`src/rtl/vga_capture_if.sv`:
```
// ---------------------------------------------------------------------------
// vga_capture_if
//   Bundle between a VGA-timed pixel source and the capture block.
//   Video side : i_hsync, i_vsync (active low), i_red/i_green/i_blue (8 bit)
//   Write side : o_wr_en strobe, o_wr_addr, o_wr_data {r,g,b}
//   Status     : o_locked, o_frame_done, o_err
//   Modports   : slave  -> the capture block (consumes video, drives writes)
//                master -> the video source / frame-buffer side
//   ADDR_W must match the ADDR_W of the capture block bound to it.
// ---------------------------------------------------------------------------
interface vga_capture_if #(
  parameter int ADDR_W = 19
);
  logic              i_hsync;
  logic              i_vsync;
  logic [7:0]        i_red;
  logic [7:0]        i_green;
  logic [7:0]        i_blue;
  logic              o_wr_en;
  logic [ADDR_W-1:0] o_wr_addr;
  logic [23:0]       o_wr_data;
  logic              o_locked;
  logic              o_frame_done;
  logic              o_err;

  modport slave (
    input  i_hsync, i_vsync, i_red, i_green, i_blue,
    output o_wr_en, o_wr_addr, o_wr_data, o_locked, o_frame_done, o_err
  );

  modport master (
    output i_hsync, i_vsync, i_red, i_green, i_blue,
    input  o_wr_en, o_wr_addr, o_wr_data, o_locked, o_frame_done, o_err
  );
endinterface

```
`src/rtl/vga_capture.sv`:
```
// ---------------------------------------------------------------------------
// vga_capture
//   Receive side of the frame-buffer VGA path. Registers the incoming VGA
//   stream, recovers the pixel position from the sync falling edges, checks
//   line/frame lengths, locks after LOCK_FRAMES good frames and then emits
//   one sequential frame-buffer write per active (optionally decimated) pixel.
//   Ports:
//     clk25MHz - pixel clock
//     rst      - synchronous active-high reset
//     bus      - vga_capture_if.slave (video in, write requests/status out)
//   Latency: o_wr_* lags the video pins by exactly two rising edges.
// ---------------------------------------------------------------------------
module vga_capture #(
  parameter int RES_X        = 640,
  parameter int RES_Y        = 480,
  parameter int H_PIXELS     = 800,
  parameter int V_PIXELS     = 525,
  parameter int RTRN_HSYNC   = 96,
  parameter int H_BACK_PORCH = 48,
  parameter int RTRN_VSYNC   = 2,
  parameter int V_BACK_PORCH = 33,
  parameter int RES_DIV      = 1,
  parameter int ADDR_W       = 19,
  parameter int LOCK_FRAMES  = 2
) (
  input  logic          clk25MHz,
  input  logic          rst,
  vga_capture_if.slave  bus
);

  localparam int H_ST   = RTRN_HSYNC + H_BACK_PORCH;
  localparam int V_ST   = RTRN_VSYNC + V_BACK_PORCH;
  localparam int GOOD_W = (LOCK_FRAMES < 2) ? 1 : $clog2(LOCK_FRAMES + 1);

  localparam logic [11:0] H_MAX      = 12'hFFF;
  localparam logic [10:0] V_MAX      = 11'h7FF;
  localparam logic [11:0] H_ST_C     = 12'(H_ST);
  localparam logic [11:0] H_END_C    = 12'(H_ST + RES_X);
  localparam logic [10:0] V_ST_C     = 11'(V_ST);
  localparam logic [10:0] V_END_C    = 11'(V_ST + RES_Y);
  localparam logic [12:0] H_LEN_C    = 13'(H_PIXELS);
  localparam logic [11:0] V_LEN_C    = 12'(V_PIXELS);
  localparam logic [11:0] H_DIV_MASK = 12'(RES_DIV - 1);
  localparam logic [10:0] V_DIV_MASK = 11'(RES_DIV - 1);
  localparam logic [ADDR_W-1:0] LAST_ADDR =
    ADDR_W'((RES_X / RES_DIV) * (RES_Y / RES_DIV) - 1);
  localparam logic [GOOD_W-1:0] GOOD_LAST = GOOD_W'(LOCK_FRAMES - 1);

  typedef enum logic [1:0] {HUNT, TRACK, LOCKED} state_e;

  // Stage 1 input registers and their previous values for edge detection
  logic        hs1_q, vs1_q, hs_prev_q, vs_prev_q;
  logic [23:0] pix1_q;

  // Position / reference tracking
  logic [11:0]       h_cnt_q, h_cnt_d;
  logic [10:0]       v_cnt_q, v_cnt_d;
  logic              h_ref_q, h_ref_d, v_ref_q, v_ref_d;
  logic [ADDR_W-1:0] addr_q, addr_d, addr_cur;

  // Control
  state_e            state_q;
  logic [GOOD_W-1:0] good_q;

  // Output registers
  logic              wr_en_q, wr_en_d;
  logic [ADDR_W-1:0] wr_addr_q;
  logic [23:0]       wr_data_q;
  logic              locked_q, frame_done_q, err_q;

  // Combinational decode
  logic        hs_fall, vs_fall;
  logic        line_bad, frame_bad, h_sat_now, mismatch;
  logic        active, decim_ok;
  logic [11:0] h_off;
  logic [10:0] v_off;

  // h_cnt_d / v_cnt_d are the coordinates of the pixel currently sitting in
  // stage 1, so the write decision made here is registered at the next edge.
  // NOTE: every signal written in always_comb gets a value on every path
  // (here by unconditional assignment); a missed path infers a latch.
  always_comb begin
    hs_fall = hs_prev_q & ~hs1_q;
    vs_fall = vs_prev_q & ~vs1_q;

    if (hs_fall)               h_cnt_d = '0;
    else if (h_cnt_q == H_MAX) h_cnt_d = H_MAX;
    else                       h_cnt_d = h_cnt_q + 12'd1;

    // vsync has priority when both edges land in the same cycle
    if (vs_fall)                          v_cnt_d = '0;
    else if (hs_fall && v_cnt_q != V_MAX) v_cnt_d = v_cnt_q + 11'd1;
    else                                  v_cnt_d = v_cnt_q;

    // Lengths are only checked against a reference edge seen earlier
    line_bad  = hs_fall && h_ref_q && (({1'b0, h_cnt_q} + 13'd1) != H_LEN_C);
    frame_bad = vs_fall && v_ref_q && (({1'b0, v_cnt_q} + 12'd1) != V_LEN_C);
    // Missing hsync: flag only the cycle the counter enters saturation
    h_sat_now = (h_cnt_d == H_MAX) && (h_cnt_q != H_MAX);
    mismatch  = line_bad | frame_bad | h_sat_now;

    if (mismatch)     h_ref_d = 1'b0;
    else if (hs_fall) h_ref_d = 1'b1;
    else              h_ref_d = h_ref_q;

    if (mismatch)     v_ref_d = 1'b0;
    else if (vs_fall) v_ref_d = 1'b1;
    else              v_ref_d = v_ref_q;

    active = (h_cnt_d >= H_ST_C) && (h_cnt_d < H_END_C) &&
             (v_cnt_d >= V_ST_C) && (v_cnt_d < V_END_C);

    // Power-of-two decimation: keep pixels whose offsets are multiples of
    // RES_DIV; the address just counts writes, so no multiplier is needed.
    h_off    = h_cnt_d - H_ST_C;
    v_off    = v_cnt_d - V_ST_C;
    decim_ok = ((h_off & H_DIV_MASK) == '0) && ((v_off & V_DIV_MASK) == '0);

    wr_en_d  = (state_q == LOCKED) && !mismatch && active && decim_ok;
    addr_cur = vs_fall ? '0 : addr_q;
    addr_d   = wr_en_d ? addr_cur + ADDR_W'(1) : addr_cur;
  end

  // Datapath: input stage, counters, write and frame-done registers.
  // NOTE: state uses non-blocking assignments so every register samples the
  // values from before the edge, independent of statement order.
  // NOTE: the pixel and write-data registers are reset too, because every
  // output must read 0 during reset, not only the control bits.
  always_ff @(posedge clk25MHz) begin
    if (rst) begin
      hs1_q        <= 1'b0;
      vs1_q        <= 1'b0;
      hs_prev_q    <= 1'b0;
      vs_prev_q    <= 1'b0;
      pix1_q       <= '0;
      h_cnt_q      <= '0;
      v_cnt_q      <= '0;
      h_ref_q      <= 1'b0;
      v_ref_q      <= 1'b0;
      addr_q       <= '0;
      wr_en_q      <= 1'b0;
      wr_addr_q    <= '0;
      wr_data_q    <= '0;
      frame_done_q <= 1'b0;
    end else begin
      hs1_q        <= bus.i_hsync;
      vs1_q        <= bus.i_vsync;
      hs_prev_q    <= hs1_q;
      vs_prev_q    <= vs1_q;
      pix1_q       <= {bus.i_red, bus.i_green, bus.i_blue};
      h_cnt_q      <= h_cnt_d;
      v_cnt_q      <= v_cnt_d;
      h_ref_q      <= h_ref_d;
      v_ref_q      <= v_ref_d;
      addr_q       <= addr_d;
      wr_en_q      <= wr_en_d;
      if (wr_en_d) begin
        wr_addr_q  <= addr_cur;
        wr_data_q  <= pix1_q;
      end
      frame_done_q <= wr_en_q && (wr_addr_q == LAST_ADDR) && (state_q == LOCKED);
    end
  end

  // Lock state machine with registered status outputs
  always_ff @(posedge clk25MHz) begin
    if (rst) begin
      state_q  <= HUNT;
      good_q   <= '0;
      locked_q <= 1'b0;
      err_q    <= 1'b0;
    end else begin
      err_q <= 1'b0;
      unique case (state_q)
        HUNT: begin
          if (vs_fall) begin
            state_q <= TRACK;
            good_q  <= '0;
          end
        end
        TRACK: begin
          if (mismatch) begin
            err_q   <= 1'b1;
            good_q  <= '0;
            state_q <= HUNT;
          end else if (vs_fall && v_ref_q) begin
            // Line errors already bounced us to HUNT, so a checked vsync
            // edge here means the whole frame was clean.
            good_q <= good_q + GOOD_W'(1);
            if (good_q == GOOD_LAST) begin
              state_q  <= LOCKED;
              locked_q <= 1'b1;
            end
          end
        end
        LOCKED: begin
          if (mismatch) begin
            err_q    <= 1'b1;
            locked_q <= 1'b0;
            good_q   <= '0;
            state_q  <= HUNT;
          end
        end
        default: state_q <= HUNT;
      endcase
    end
  end

  assign bus.o_wr_en      = wr_en_q;
  assign bus.o_wr_addr    = wr_addr_q;
  assign bus.o_wr_data    = wr_data_q;
  assign bus.o_locked     = locked_q;
  assign bus.o_frame_done = frame_done_q;
  assign bus.o_err        = err_q;

endmodule
```
`src/flat_wrapper.sv`:
```
// flat-port wrapper written by rule: the top's interface ports become plain ports
module vga_capture_flat 
#(
  parameter int RES_X        = 640,
  parameter int RES_Y        = 480,
  parameter int H_PIXELS     = 800,
  parameter int V_PIXELS     = 525,
  parameter int RTRN_HSYNC   = 96,
  parameter int H_BACK_PORCH = 48,
  parameter int RTRN_VSYNC   = 2,
  parameter int V_BACK_PORCH = 33,
  parameter int RES_DIV      = 1,
  parameter int ADDR_W       = 19,
  parameter int LOCK_FRAMES  = 2
)
  (clk25MHz, rst, bus_i_hsync, bus_i_vsync, bus_i_red, bus_i_green, bus_i_blue, bus_o_wr_en, bus_o_wr_addr, bus_o_wr_data, bus_o_locked, bus_o_frame_done, bus_o_err);
  vga_capture_if #(.ADDR_W(ADDR_W)) bus_i ();
  input  logic clk25MHz;
  input  logic rst;
  input wire logic [$bits(bus_i.i_hsync)-1:0] bus_i_hsync;
  input wire logic [$bits(bus_i.i_vsync)-1:0] bus_i_vsync;
  input wire logic [$bits(bus_i.i_red)-1:0] bus_i_red;
  input wire logic [$bits(bus_i.i_green)-1:0] bus_i_green;
  input wire logic [$bits(bus_i.i_blue)-1:0] bus_i_blue;
  output wire logic [$bits(bus_i.o_wr_en)-1:0] bus_o_wr_en;
  output wire logic [$bits(bus_i.o_wr_addr)-1:0] bus_o_wr_addr;
  output wire logic [$bits(bus_i.o_wr_data)-1:0] bus_o_wr_data;
  output wire logic [$bits(bus_i.o_locked)-1:0] bus_o_locked;
  output wire logic [$bits(bus_i.o_frame_done)-1:0] bus_o_frame_done;
  output wire logic [$bits(bus_i.o_err)-1:0] bus_o_err;
  assign bus_i.i_hsync = bus_i_hsync;
  assign bus_i.i_vsync = bus_i_vsync;
  assign bus_i.i_red = bus_i_red;
  assign bus_i.i_green = bus_i_green;
  assign bus_i.i_blue = bus_i_blue;
  assign bus_o_wr_en = bus_i.o_wr_en;
  assign bus_o_wr_addr = bus_i.o_wr_addr;
  assign bus_o_wr_data = bus_i.o_wr_data;
  assign bus_o_locked = bus_i.o_locked;
  assign bus_o_frame_done = bus_i.o_frame_done;
  assign bus_o_err = bus_i.o_err;
  vga_capture #(.RES_X(RES_X), .RES_Y(RES_Y), .H_PIXELS(H_PIXELS), .V_PIXELS(V_PIXELS), .RTRN_HSYNC(RTRN_HSYNC), .H_BACK_PORCH(H_BACK_PORCH), .RTRN_VSYNC(RTRN_VSYNC), .V_BACK_PORCH(V_BACK_PORCH), .RES_DIV(RES_DIV), .ADDR_W(ADDR_W), .LOCK_FRAMES(LOCK_FRAMES)) u_core (.clk25MHz(clk25MHz), .rst(rst), .bus(bus_i));
endmodule
```
`config.mk`:
```
export PLATFORM = asap7
export DESIGN_NAME = vga_capture_flat
export DESIGN_NICKNAME = d
export VERILOG_FILES = /design/src/rtl/vga_capture_if.sv /design/src/rtl/vga_capture.sv /design/src/flat_wrapper.sv
export SDC_FILE = /design/constraint.sdc
export NUM_CORES = 1
export LEC_CHECK = 0
export ABC_CLOCK_PERIOD_IN_PS = 430
export BUFFER_PORTS_ARGS = -buffer_cell BUFx4_ASAP7_75t_R
export CAP_MARGIN = 30
export CORE_MARGIN = 1
export CORE_UTILIZATION = 55
export CORNER = BC
export DETAILED_ROUTE_END_ITERATION = 16
export PLACE_DENSITY = 0.83
export SYNTH_ARGS = -nofsm -noshare
export SYNTH_HDL_FRONTEND = slang
export SYNTH_SLANG_ARGS = --single-unit
export TNS_END_PERCENT = 10
```
`constraint.sdc`:
```
# times in ps, capacitances in fF
create_clock -name clk25MHz -period 430 [get_ports clk25MHz]
set_clock_uncertainty 10 [all_clocks]
set_input_delay 43 -clock clk25MHz [delete_from_list [all_inputs] [get_ports clk25MHz]]
set_output_delay 43 -clock clk25MHz [all_outputs]
set_load 1 [all_outputs]
```
Word level (Yosys, flattened, before mapping) --
Cells that the tools add are included.
Storage, ports and cells: output and inout bits 47, bits of input ports 28, flip-flop bits (word level) 123, word-level logic and storage cells 97
Cells by class: order comparisons 4, reduce and logical (&&, ||, !) cells 23, bitwise gates (word level) 7, equal/unequal tests 17, multiplexer cells 22, add/subtract/negate cells 6
Operators with widths (count):
- two-way mux 19 bit | 2
- == test 12 bit, second input constant | 2
- two-way mux 12 bit | 2
- two-way mux 11 bit | 2
- adder 19 x 1 -> 19 bit, second input constant | 1
- == test 19 bit, second input constant | 1
- two-way mux 2 bit | 8
- adder 12 x 1 -> 13 bit, second input constant | 1
- logical AND 1 bit | 13
- inequality test 13 x 10 -> 1 bit, second input constant | 1
- adder 11 x 1 -> 12 bit, second input constant | 1
- adder 12 x 1 -> 12 bit, second input constant | 1
- greater-or-equal comparator 12 x 8 -> 1 bit, second input constant | 1
- < comparator 12 x 10 -> 1 bit, second input constant | 1
- inequality test 12 x 10 -> 1 bit, second input constant | 1
- inequality test 12 bit, second input constant | 1
- one-hot mux 2 bit (3 select lines) | 2
- adder 11 x 1 -> 11 bit, second input constant | 1
- greater-or-equal comparator 11 x 6 -> 1 bit, second input constant | 1
- < comparator 11 x 10 -> 1 bit, second input constant | 1
- inequality test 11 bit, second input constant | 1
- inequality test 2 x 1 -> 1 bit, second input constant | 4
- AND reduction 4 bit | 2
- inequality test 3 x 1 -> 1 bit, second input constant | 2
- 15 further kinds | 26

Logic depth before layout (Yosys ltp) --
Gate-level depths: netlist (run 1).
depth in word-level cells 10, depth in mapped cells 11, gate-level depth less buffers 8

Worst setup path after synthesis (run 1) --
Ideal clock, no wire load.
path type register to register, start register u_core.v_cnt_q[1], end register u_core.addr_q[15], clock period less this slack 309.0 ps, path buffers 1, stages on the path, launching flop included 10, data arrival time 284.0 ps, path slack 121.0 ps, setup time 15.1 ps, cells stage by stage DFFHQNx1 OR4x1 OR5x1 OAI22x1 AOI21x1 OR4x2 NAND2x2 BUFx6f AND5x1 OA21x2
On the way: word-level cells in the longest chain between the ends 9, elaborated cells between the ends (all ways) 18, classes of those cells 2 x add/sub; 2 x order compare; 2 x eq/ne; 3 x mux; 2 x bitwise; 7 x reduce/logical
Ends and longest elaborated chain:
- from (decl) | RTL line vga_capture.sv:57 | logic [10:0] v_cnt_q, v_cnt_d;
- from (signal assigned) | RTL line vga_capture.sv:152 | v_cnt_q <= v_cnt_d;
- parallel branches: the longest is 7 deep, another holds adder 11 x 1 -> 11 bit
- logical AND 1 bit * | RTL line vga_capture.sv:119 | wr_en_d = (state_q == LOCKED) && !mismatch && active && decim_ok;
- two-way mux 19 bit * | RTL line vga_capture.sv:121 | addr_d = wr_en_d ? addr_cur + ADDR_W'(1) : addr_cur;
- to (signal assigned) | RTL line vga_capture.sv:155 | addr_q <= addr_d;
- to (decl) | RTL line vga_capture.sv:59 | logic [ADDR_W-1:0] addr_q, addr_d, addr_cur;
Mark *: on every way between the ends. A chain may end at the register's enable or synchronous reset.

Worst setup path in the final report (run 1) --
start register u_core.vs_prev_q, end register u_core.wr_data_q[10], in the netlist u_core.bus.o_wr_data[10]
On the way: word-level cells in the longest chain between the ends 8, elaborated cells between the ends (all ways) 13, classes of those cells 2 x order compare; 1 x mux; 3 x bitwise; 7 x reduce/logical
Ends and longest elaborated chain:
- from (decl) | RTL line vga_capture.sv:52 | logic hs1_q, vs1_q, hs_prev_q, vs_prev_q;
- from (signal assigned) | RTL line vga_capture.sv:149 | vs_prev_q <= vs1_q;
- bitwise AND 1 bit * | RTL line vga_capture.sv:84 | vs_fall = vs_prev_q & ~vs1_q;
- parallel branches: the longest is 6 deep, another holds greater-or-equal comparator 11 x 6 -> 1 bit
- logical AND 1 bit * | RTL line vga_capture.sv:119
- to (signal assigned) | RTL line vga_capture.sv:159 | wr_data_q <= pix1_q;
- to (decl) | RTL line vga_capture.sv:68 | logic [23:0] wr_data_q;
Marked as above.

==> results_dict.tcl, run 1 <==
set metrics [dict create \
    drive_gt1_frac 0.370 \
    cts.sinks 123 \
    clk_pin_slew_ps 11 \
    cts_tree "done" \
    hold_violations 0 \
    critical_path.startpoint_type "register" \
    finalNetCount 856 \
    cap_violations 0 \
    final_util 0.664 \
    synth-seq-cells 123 \
    grt_overflow 0 \
    port_buffers 74 \
    diodes 0 \
    synthCells 725 \
    ctsRootBufferMaster "BUFx4" \
    viasPerCell 7.46 \
    core_sq_um 162 \
    max_slew_margin 0.602 \
    num_rows 47 \
    leakagePower_uw 0.0726 \
    peakVddDrop_mv 4.36 \
    antenna_left 0 \
    dp_hpwl_um 1240 \
    post-route-worst-setup-slack_ps 51.5 \
    crit_fanout 40 \
    detail_route.wirelength_um 1890 \
    worstMarginPinSlew_ps 127 \
    setup_viol 0 \
    power_frac_clock 0.530 \
    total_power_uw 1050 \
    period_minus_slack_ps 378 \
    synth_area_sq_um 91.2 \
    critPathKind "register to register" \
    gp_congestion 0.551 \
    rsz0062_at_grt "false" \
    finalCritPeriodShare 0.880 \
    die-width_um 14.9 \
    fin_tns_setup_ps 0 \
    drtIter0Drc 178 \
    hp-class "input pin to register" \
    cts_max_level 4 \
    vias 6975 \
    cp-end-kind "register" \
    syn_area_per_cell_sq_um 0.126 \
    drtPass1Iterations 4 \
    grt_pass1_wl_um 3070 \
    drv_slew 0 \
    wire_per_inst_um 2.03 \
    outcome "finished clean" \
    syn_to_final_growth_pct 18.2 \
    cts_buffer_depth 2 \
    synth_seq_area_share 0.393 \
    netSwitchingFraction 0.218 \
    cp.arrival_ps 420 \
    seqPwrFrac 0.422 \
    drc 0 \
    clk_latency_ps 62 \
    postCtsSetupRepairBufs 0 \
    ys_warn_count 1 \
    synth.net_count 753 \
    die-area_sq_um 221 \
    intPower_uw 820 \
    power_density_nw_per_um2 9730 \
    power_switching_uw 229 \
    grt_max_degree 60 \
    cts_buffers 17 \
    comb_power_share 0.048 \
    track_usage 0.104 \
    post-place-ws_ps 59.0 \
    grt_pass1_vias 6581 \
    io_pins 75 \
    required_ps 471 \
    fmax_mhz 2640 \
    ys_types 41 \
    start_util 0.561 \
    die_y_um 14.9 \
]
[worst paths after layout]
check                                        from                       end  slack, ps  cells after the start
worst min-delay path                          rst         u_core.addr_q[10]         11                      2
worst max-delay path             u_core.vs_prev_q  u_core.bus.o_wr_data[10]         52                      8
worst max register to register   u_core.vs_prev_q  u_core.bus.o_wr_data[10]         52                      8
worst min register to register  u_core.state_q[1]         u_core.state_q[0]         33                      1
[Yosys cell counts, drive strengths merged]
master | instances | share of area
XNOR2 | 3 | 0.0053
OR5 | 20 | 0.026
AND2 | 44 | 0.043
AOI21 | 9 | 0.012
AO31 | 3 | 0.0077
OA211 | 36 | 0.046
OAI22 | 2 | 0.0032
AO32 | 2 | 0.0026
NAND2 | 17 | 0.018
AOI22 | 1 | 0.0016
OR4 | 28 | 0.031
OA31 | 7 | 0.017
OA21 | 19 | 0.021
AO21 | 68 | 0.065
OR3 | 26 | 0.025
OAI21 | 18 | 0.023
OA33 | 1 | 0.0016
OR2 | 23 | 0.022
BUF | 47 | 0.047
AND5 | 10 | 0.017
AND3 | 20 | 0.019
AO221 | 2 | 0.0032
AND4 | 26 | 0.029
DFFHQN | 123 | 0.39
NOR3 | 10 | 0.019
NAND3 | 3 | 0.0053
OA22 | 1 | 0.0016
XOR2 | 2 | 0.0035
NOR2 | 37 | 0.035
INV | 117 | 0.056
[layer usage]
| layer | vias to the layer above | GRT usage | wire (um) |
|---|---|---|---|
| M7 | - | 0 | 0 |
| M6 | 0 | 0 | 1 |
| M5 | 2 | 0.0284 | 49 |
| M4 | 63 | 0.0345 | 206 |
| M3 | 470 | 0.219 | 962 |
| M2 | 3726 | 0.221 | 675 |
| M1 | 2714 | - | - |
[logic make-up after synthesis]
family                 count (synthesis)  share of synthesized area
buffers and inverters                164                      0.103
AO/OA/AOI/OAI                        169                      0.205
AND/OR/NAND/NOR                      264                      0.290
XOR/XNOR                               5                    0.00879
flip-flops                           123                      0.393
[repair_timing]
| item | in CTS | in global routing |
|---|---|---|
| endpoints found under the hold margin | 26 | 0 |
| hold buffers | 52 | 0 |
| gates resized for setup | 0 | 0 |
[cell type report]
type | instances | area, sq um
tap | 94 | 2.74
inverter | 117 | 5.12
clock buffer | 25 | 5.25
fill | 728 | 54.6
timing repair buffer | 131 | 11.9
sequential | 123 | 35.9
multi-input combinational | 438 | 45.9
clock inverter | 7 | 0.962
[stage by stage]
step / instances / hold slack [ps] / area [sq um]
after floorplan: 725 / 29.4 / 91.2
after global placement: 851 / 30.9 / 97.8
after detailed placement: 851 / 31.9 / 97.8
after CTS: 935 / 6.69 / 108
after global routing: 935 / 8.52 / 108
final: 935 / 10.9 / 108
[power by group through the flow]
stage | clock [uW] | sequential [uW] | combinational (uW)
floorplan | 0 | 454 | 31.1
global placement | 0 | 456 | 38.6
detailed placement | 0 | 456 | 39.3
CTS | 557 | 443 | 49.5
global route | 571 | 443 | 52.3
finish | 555 | 443 | 50.5
[sequential cells by signal (all words and copies together) (netlist names), 2 cells and up]
name / count
u_core.bus.o_wr_addr: 19
u_core.pix1_q: 24
u_core.h_cnt_q: 12
u_core.v_cnt_q: 11
u_core.bus.o_wr_data: 24
u_core.state_q: 2
u_core.addr_q: 19
u_core.good_q: 2
[layout by cell type (no fill, tap or decap), drive strengths merged, types with 3 or more instances in the layout]
cell    synthesis  final
AND2           44     44
AND3           20     20
AND4           26     26
AND5           10     10
AO21           68     68
AO31            3      3
AOI21           9      9
BUF            47    156
DFFHQN        123    123
INV           117    123
NAND2          17     17
NAND3           3      3
NOR2           37     37
NOR3           10     10
OA21           19     19
OA211          36     36
OA31            7      7
OAI21          18     18
OR2            23     23
OR3            26     26
OR4            28     28
OR5            20     20
XNOR2           3      3
[worst max-delay path, stage by stage (launching register included)]
cell and delay, ps:
DFFHQNx1 42, INVx1 30, NAND2x1 48, OA211x2 50, AO221x1 27, OR3x1 29
AND4x2 26, NAND2x2 53, OA211x2 36
Note: power is estimated with default switching activity, not from simulation.
==> run 2, diff against run 1 <==
--- a/config.mk
+++ b/config.mk
@@ -8,9 +8,11 @@
 export ABC_CLOCK_PERIOD_IN_PS = 430
 export BUFFER_PORTS_ARGS = -buffer_cell BUFx4_ASAP7_75t_R
 export CAP_MARGIN = 30
+export CORE_ASPECT_RATIO = 2
 export CORE_MARGIN = 1
 export CORE_UTILIZATION = 55
 export CORNER = BC
+export CTS_BUF_LIST = BUFx4_ASAP7_75t_R BUFx8_ASAP7_75t_R
 export DETAILED_ROUTE_END_ITERATION = 16
 export PLACE_DENSITY = 0.83
 export SYNTH_ARGS = -nofsm -noshare
==> run 2 against run 1 <==
  * Maximum frequency grew 2.7%
  * Global-route usage decreased by 0.21 points
  * Total power is 14% lower
  * Register-to-register slack improved by 9.9 ps
  * Sequential share of layout area rose by 0.23 points
  * Hold slack got worse by 7.4 ps
  * Largest cell class unchanged
  * Non-clock buffer count decreased by 11
  * Routed wire length shrank 0.95%
==> results_dict.tcl, run 2 (synthesis gave the netlist of run 1 again) <==
set metrics [dict create \
    outcome "finished clean" \
    crit_family "simple AND/OR/NAND/NOR gates" \
    max_slew_margin 0.665 \
    r2r-start "u_core.h_cnt_q[0]" \
    drtPass1Iterations 4 \
    power_frac_clock 0.453 \
    io_pins 75 \
    cts_max_level 4 \
    drive_gt1_frac 0.361 \
    power_density_nw_per_um2 8390 \
    core_sq_um 164 \
    cp-end-kind "register" \
    die-area_sq_um 224 \
    holdPathStages 3 \
    wire_per_inst_um 1.95 \
    ctsResizeCount 0 \
    reg2reg_to "u_core.bus.o_wr_data[7]" \
    gp_congestion 0.589 \
    ctsRootBufferMaster "BUFx4" \
    drtIter0Drc 218 \
    clk_latency_ps 59 \
    cap_violations 0 \
    num_rows 67 \
    final_common_cell "DFFHQNx1" \
    detail_route.wirelength_um 1880 \
    fin_tns_setup_ps 0 \
    worstMarginPinSlew_ps 107 \
    comb_power_share 0.054 \
    start_util 0.556 \
    cts.sinks 123 \
    cp.arrival_ps 408 \
    post-route-worst-setup-slack_ps 61.4 \
    placedCellCount 894 \
    hp-class "input pin to register" \
    viasPerCell 7.02 \
    intPower_uw 666 \
    critPathKind "register to register" \
    finalNetCount 845 \
    fmax_mhz 2710 \
    antenna_left 0 \
    r2r_setup_slack_ps 61 \
    final_cell_mix "DFFHQNx1, INVx1, BUFx4" \
    drc 0 \
    reg2regPathDepth 9 \
    postCtsSetupRepairBufs 0 \
    drv_slew 0 \
    track_usage 0.102 \
    power_switching_uw 231 \
    crit_slowest_cell "DFFHQNx1" \
    syn_to_final_growth_pct 17.4 \
    cp.buffers_inverters 1 \
    grt_pass1_vias 6492 \
    worstHoldEndpoint "u_core.pix1_q[6]" \
    vias 6764 \
    post-place-ws_ps 67.4 \
    required_ps 469 \
    cts_buffer_depth 2 \
    crit_fanout 40 \
    die_y_um 20.2 \
    critical_path.startpoint_type "register" \
    hold_violations 0 \
    finalCritPeriodShare 0.857 \
    diodes 0 \
    netSwitchingFraction 0.258 \
    cp_cell_sequence "OR5x1, OR4x1, OA22x2, AO221x1, AND3x1, AND4x2, NAND2x2, BUFx3, OA211x2" \
    setup_viol 0 \
    cts_tree "done" \
    die-width_um 11.1 \
    grt_pass1_wl_um 2960 \
    grt_max_degree 59 \
    multi_input_area_sq_um 45.9 \
    cts_buffers 17 \
    grt_overflow 0 \
    clk_pin_slew_ps 13 \
    seqPwrFrac 0.493 \
    period_minus_slack_ps 369 \
    crit_path_max_incr_delay_ps 56 \
    peakVddDrop_mv 4.30 \
    rsz0062_at_grt "false" \
    port_buffers 74 \
    regArea_sq_um 35.9 \
    fillerInstances 792 \
    final_cell_count_no_fill 964 \
    hold_path_startpoint "bus_i_blue[6]" \
    leakagePower_uw 0.0705 \
    dp_hpwl_um 1350 \
]
## run 2: worst max path at each step
stage	endpoint	start	cells past startpoint	slack [ps]
2_1_floorplan	u_core.addr_q[15]	u_core.v_cnt_q[1]	9	121
3_3_place_gp	u_core.addr_q[9]	u_core.h_cnt_q[0]	9	73
5_1_grt	u_core.bus.o_wr_data[7]	u_core.h_cnt_q[0]	9	53
3_5_place_dp	u_core.bus.o_wr_data[7]	u_core.h_cnt_q[0]	9	67
4_1_cts	u_core.bus.o_wr_data[7]	u_core.h_cnt_q[0]	9	70
6_report	u_core.bus.o_wr_data[7]	u_core.h_cnt_q[0]	9	61
## run 2: per-stage QoR
stage	power (uW)	hold WS, ps	utilization	cell area, sq um
after CTS	897	0.896	0.647	106
final	897	3.48	0.652	107
after global placement	495	30.6	0.605	99.3
after detailed placement	496	32.1	0.605	99.3
after floorplan	485	29.4	-	91.2
after global routing	915	0.285	0.652	107
## run 2: timing repair
action                                  CTS  global route
endpoints found under the hold margin    26            12
endpoints found under the setup margin    0             0
hold buffers                             26            12
## run 2: final cells by class
type / count / share of cell area
clock buffers: 18 / 0.0281
clock inverters: 14 / 0.0187
inverters: 117 / 0.0478
multi-input cells: 438 / 0.429
flip-flops and latches: 123 / 0.335
well taps: 134 / 0.0365
repair buffers: 120 / 0.105
## run 2: layer usage
layer  track usage  vias to the layer above  share of wire  wire length [um]
M1               -                     2692              -                 -
M2           0.172                     3540           0.29               551
M5          0.0447                        0          0.057               107
M6               0                        0              0                 0
M4          0.0256                      115          0.068               128
M3           0.246                      417           0.58              1090
M7               0                        -              0                 0
## run 2: power by group through the flow
| stage | combinational, uW | clock (uW) | sequential [uW] |
|---|---|---|---|
| 3_5_place_dp | 40.4 | 0 | 456 |
| 6_report | 48.8 | 407 | 442 |
| 4_1_cts | 45.8 | 409 | 442 |
| 2_1_floorplan | 31.1 | 0 | 454 |
| 3_3_place_gp | 39.9 | 0 | 455 |
| 5_1_grt | 50.5 | 422 | 442 |
## run 2: worst register-to-register path, stage delays in order (launching register included)
cell and delay, ps:
DFFHQNx1 56, OR5x1 51, OR4x1 45, OA22x2 25
AO221x1 26, AND3x1 15, AND4x2 33, NAND2x2 17
BUFx3 39, OA211x2 43
==> run 3, diff against run 2 <==
--- a/config.mk
+++ b/config.mk
@@ -5,7 +5,7 @@
 export SDC_FILE = /design/constraint.sdc
 export NUM_CORES = 1
 export LEC_CHECK = 0
-export ABC_CLOCK_PERIOD_IN_PS = 430
+export ABC_CLOCK_PERIOD_IN_PS = 395
 export BUFFER_PORTS_ARGS = -buffer_cell BUFx4_ASAP7_75t_R
 export CAP_MARGIN = 30
 export CORE_ASPECT_RATIO = 2
==> constraint.sdc (replaced) <==
# times in ps, capacitances in fF
create_clock -name clk25MHz -period 395 [get_ports clk25MHz]
set_clock_uncertainty 10 [all_clocks]
set_input_delay 39.5 -clock clk25MHz [delete_from_list [all_inputs] [get_ports clk25MHz]]
set_output_delay 39.5 -clock clk25MHz [all_outputs]
set_load 1 [all_outputs]
==> run 3 against run 2 <==
  * Register-to-register slack worse by 36 ps
  * First-iteration DRC count shrank 21%
  * Worst setup slack worse by 36 ps
  * Sequential cell count is the same
  * Critical path depth shrank 1
  * Utilization up 0.58 points
  * Via count grew 0.78%
  * Clock power up 11%
  * Largest power group unchanged
==> results_dict.tcl, run 3 (synthesis gave the netlist of run 1 again) <==
set metrics [dict create \
    max_slew_margin 0.607 \
    viasPerCell 6.95 \
    final_common_cell "DFFHQNx1" \
    diodes 0 \
    vias 6817 \
    cp.depth 8 \
    antenna_left 0 \
    detail_route.wirelength_um 1940 \
    crit_slowest_cell "DFFHQNx1" \
    holdPathStages 2 \
    cap_violations 0 \
    post-route-worst-setup-slack_ps 25.8 \
    cts_max_level 4 \
    drtPass1Iterations 4 \
    io_pins 75 \
    cp_cell_sequence "OR3x2, OR4x1, OR2x2, AO32x1, OR4x2, NAND2x2, NAND2x2, OA211x2" \
    postCtsSetupRepairBufs 0 \
    finalCritPeriodShare 0.935 \
    setup_viol 0 \
    cts_hold_buf 47 \
    cp.buffers_inverters 0 \
    multi_input_area_sq_um 45.9 \
    leakagePower_uw 0.0716 \
    hold-worst-slack_ps 1.52 \
    ctsRootBufferMaster "BUFx4" \
    grt_pass1_vias 6786 \
    crit_family "simple AND/OR/NAND/NOR gates" \
    r2r-start "u_core.v_cnt_q[2]" \
    syn_to_final_growth_pct 18.4 \
    crit_path_max_incr_delay_ps 55 \
    wl_m3_um 1150 \
    r2r_setup_slack_ps 26 \
    cp.arrival_ps 413 \
    dp_hpwl_um 1380 \
    outcome "finished clean" \
    cts.sinks 123 \
    worstMarginPinSlew_ps 126 \
    cts_tree "done" \
    gp_congestion 0.620 \
    clk_latency_ps 59 \
    wl_m2_um 561 \
    core_sq_um 164 \
    wire_per_inst_um 1.97 \
    wl_m4_um 127 \
    cp-end-kind "register" \
    hold_violations 0 \
    finalNetCount 862 \
    drtIter0Drc 172 \
    fmax_mhz 2710 \
    fin_tns_setup_ps 0 \
    grt_overflow 0 \
    die_y_um 20.2 \
    post-place-ws_ps 32.8 \
    cts_buffers 17 \
    hold_path_startpoint "rst" \
    critPathKind "register to register" \
    num_rows 67 \
    regArea_sq_um 35.9 \
    track_usage 0.106 \
    rsz0062_at_grt "false" \
    reg2regPathDepth 8 \
    crit_fanout 40 \
    port_buffers 74 \
    clk_pin_slew_ps 12 \
    die-width_um 11.1 \
    drc 0 \
    start_util 0.556 \
    final_cell_mix "DFFHQNx1, INVx1, BUFx4" \
    cts_buffer_depth 2 \
    grt_max_degree 73 \
    die-area_sq_um 224 \
    peakVddDrop_mv 3.41 \
    power_density_nw_per_um2 9140 \
    drive_gt1_frac 0.374 \
    period_minus_slack_ps 369 \
    final_util 0.658 \
    fillerInstances 786 \
    reg2reg_to "u_core.bus.o_wr_data[4]" \
    worstHoldEndpoint "u_core.hs_prev_q" \
    grt_pass1_wl_um 3070 \
    critical_path.startpoint_type "register" \
    drv_slew 0 \
    crit_path_frequent_cell "NAND2x2" \
    ctsResizeCount 0 \
    hp-class "input pin to register" \
    required_ps 439 \
]
## run 3: cell count changes in the layout (fill, tap and decap cells not counted), sizes merged
cell,before,now
CKINVDC,3,1
BUF,138,157
## run 3: worst max-delay path by stage
stage                               end  slack (ps)              start
2_1_floorplan         u_core.addr_q[15]          86  u_core.v_cnt_q[1]
4_1_cts         u_core.bus.o_wr_data[9]          37  u_core.v_cnt_q[2]
5_1_grt         u_core.bus.o_wr_data[4]          19  u_core.v_cnt_q[2]
3_5_place_dp   u_core.bus.o_wr_data[18]          33  u_core.v_cnt_q[2]
6_report        u_core.bus.o_wr_data[4]          26  u_core.v_cnt_q[2]
3_3_place_gp   u_core.bus.o_wr_data[12]          38  u_core.v_cnt_q[2]
## run 3: worst register-to-register path, delay by kind of cell (launching register included)
family	cells	stage delay, ps
compound gates	2	84
flops	1	55
simple gates	6	217
## run 3: per-stage QoR
stage,total power (uW),area (sq um),instances
after floorplan,528,91.2,725
after global placement,540,99.6,898
after detailed placement,540,99.6,898
after CTS,988,108,977
after global routing,1010,108,981
final,987,108,981
## run 3: area by class of cell
cell class / instances / area share
clock buffers: 20 / 0.0317
clock inverters: 12 / 0.0119
inverters: 117 / 0.0474
multi-input cells: 438 / 0.425
flip-flops and latches: 123 / 0.332
well taps: 134 / 0.0362
repair buffers: 137 / 0.115
## run 3: power by group
part / internal [uW] / switching, uW / leakage [uW]
clock: 243 / 207 / 0.00378
sequential: 476 / 5.64 / 0.0201
combinational: 30.2 / 25.8 / 0.0477
## run 3: metal layers
layer,track usage,vias to the layer above,share of wire
M3,0.260,398,0.59
M7,0,-,0
M5,0.0386,0,0.053
M4,0.0261,108,0.066
M1,-,2726,-
M2,0.179,3585,0.29
M6,0,0,0
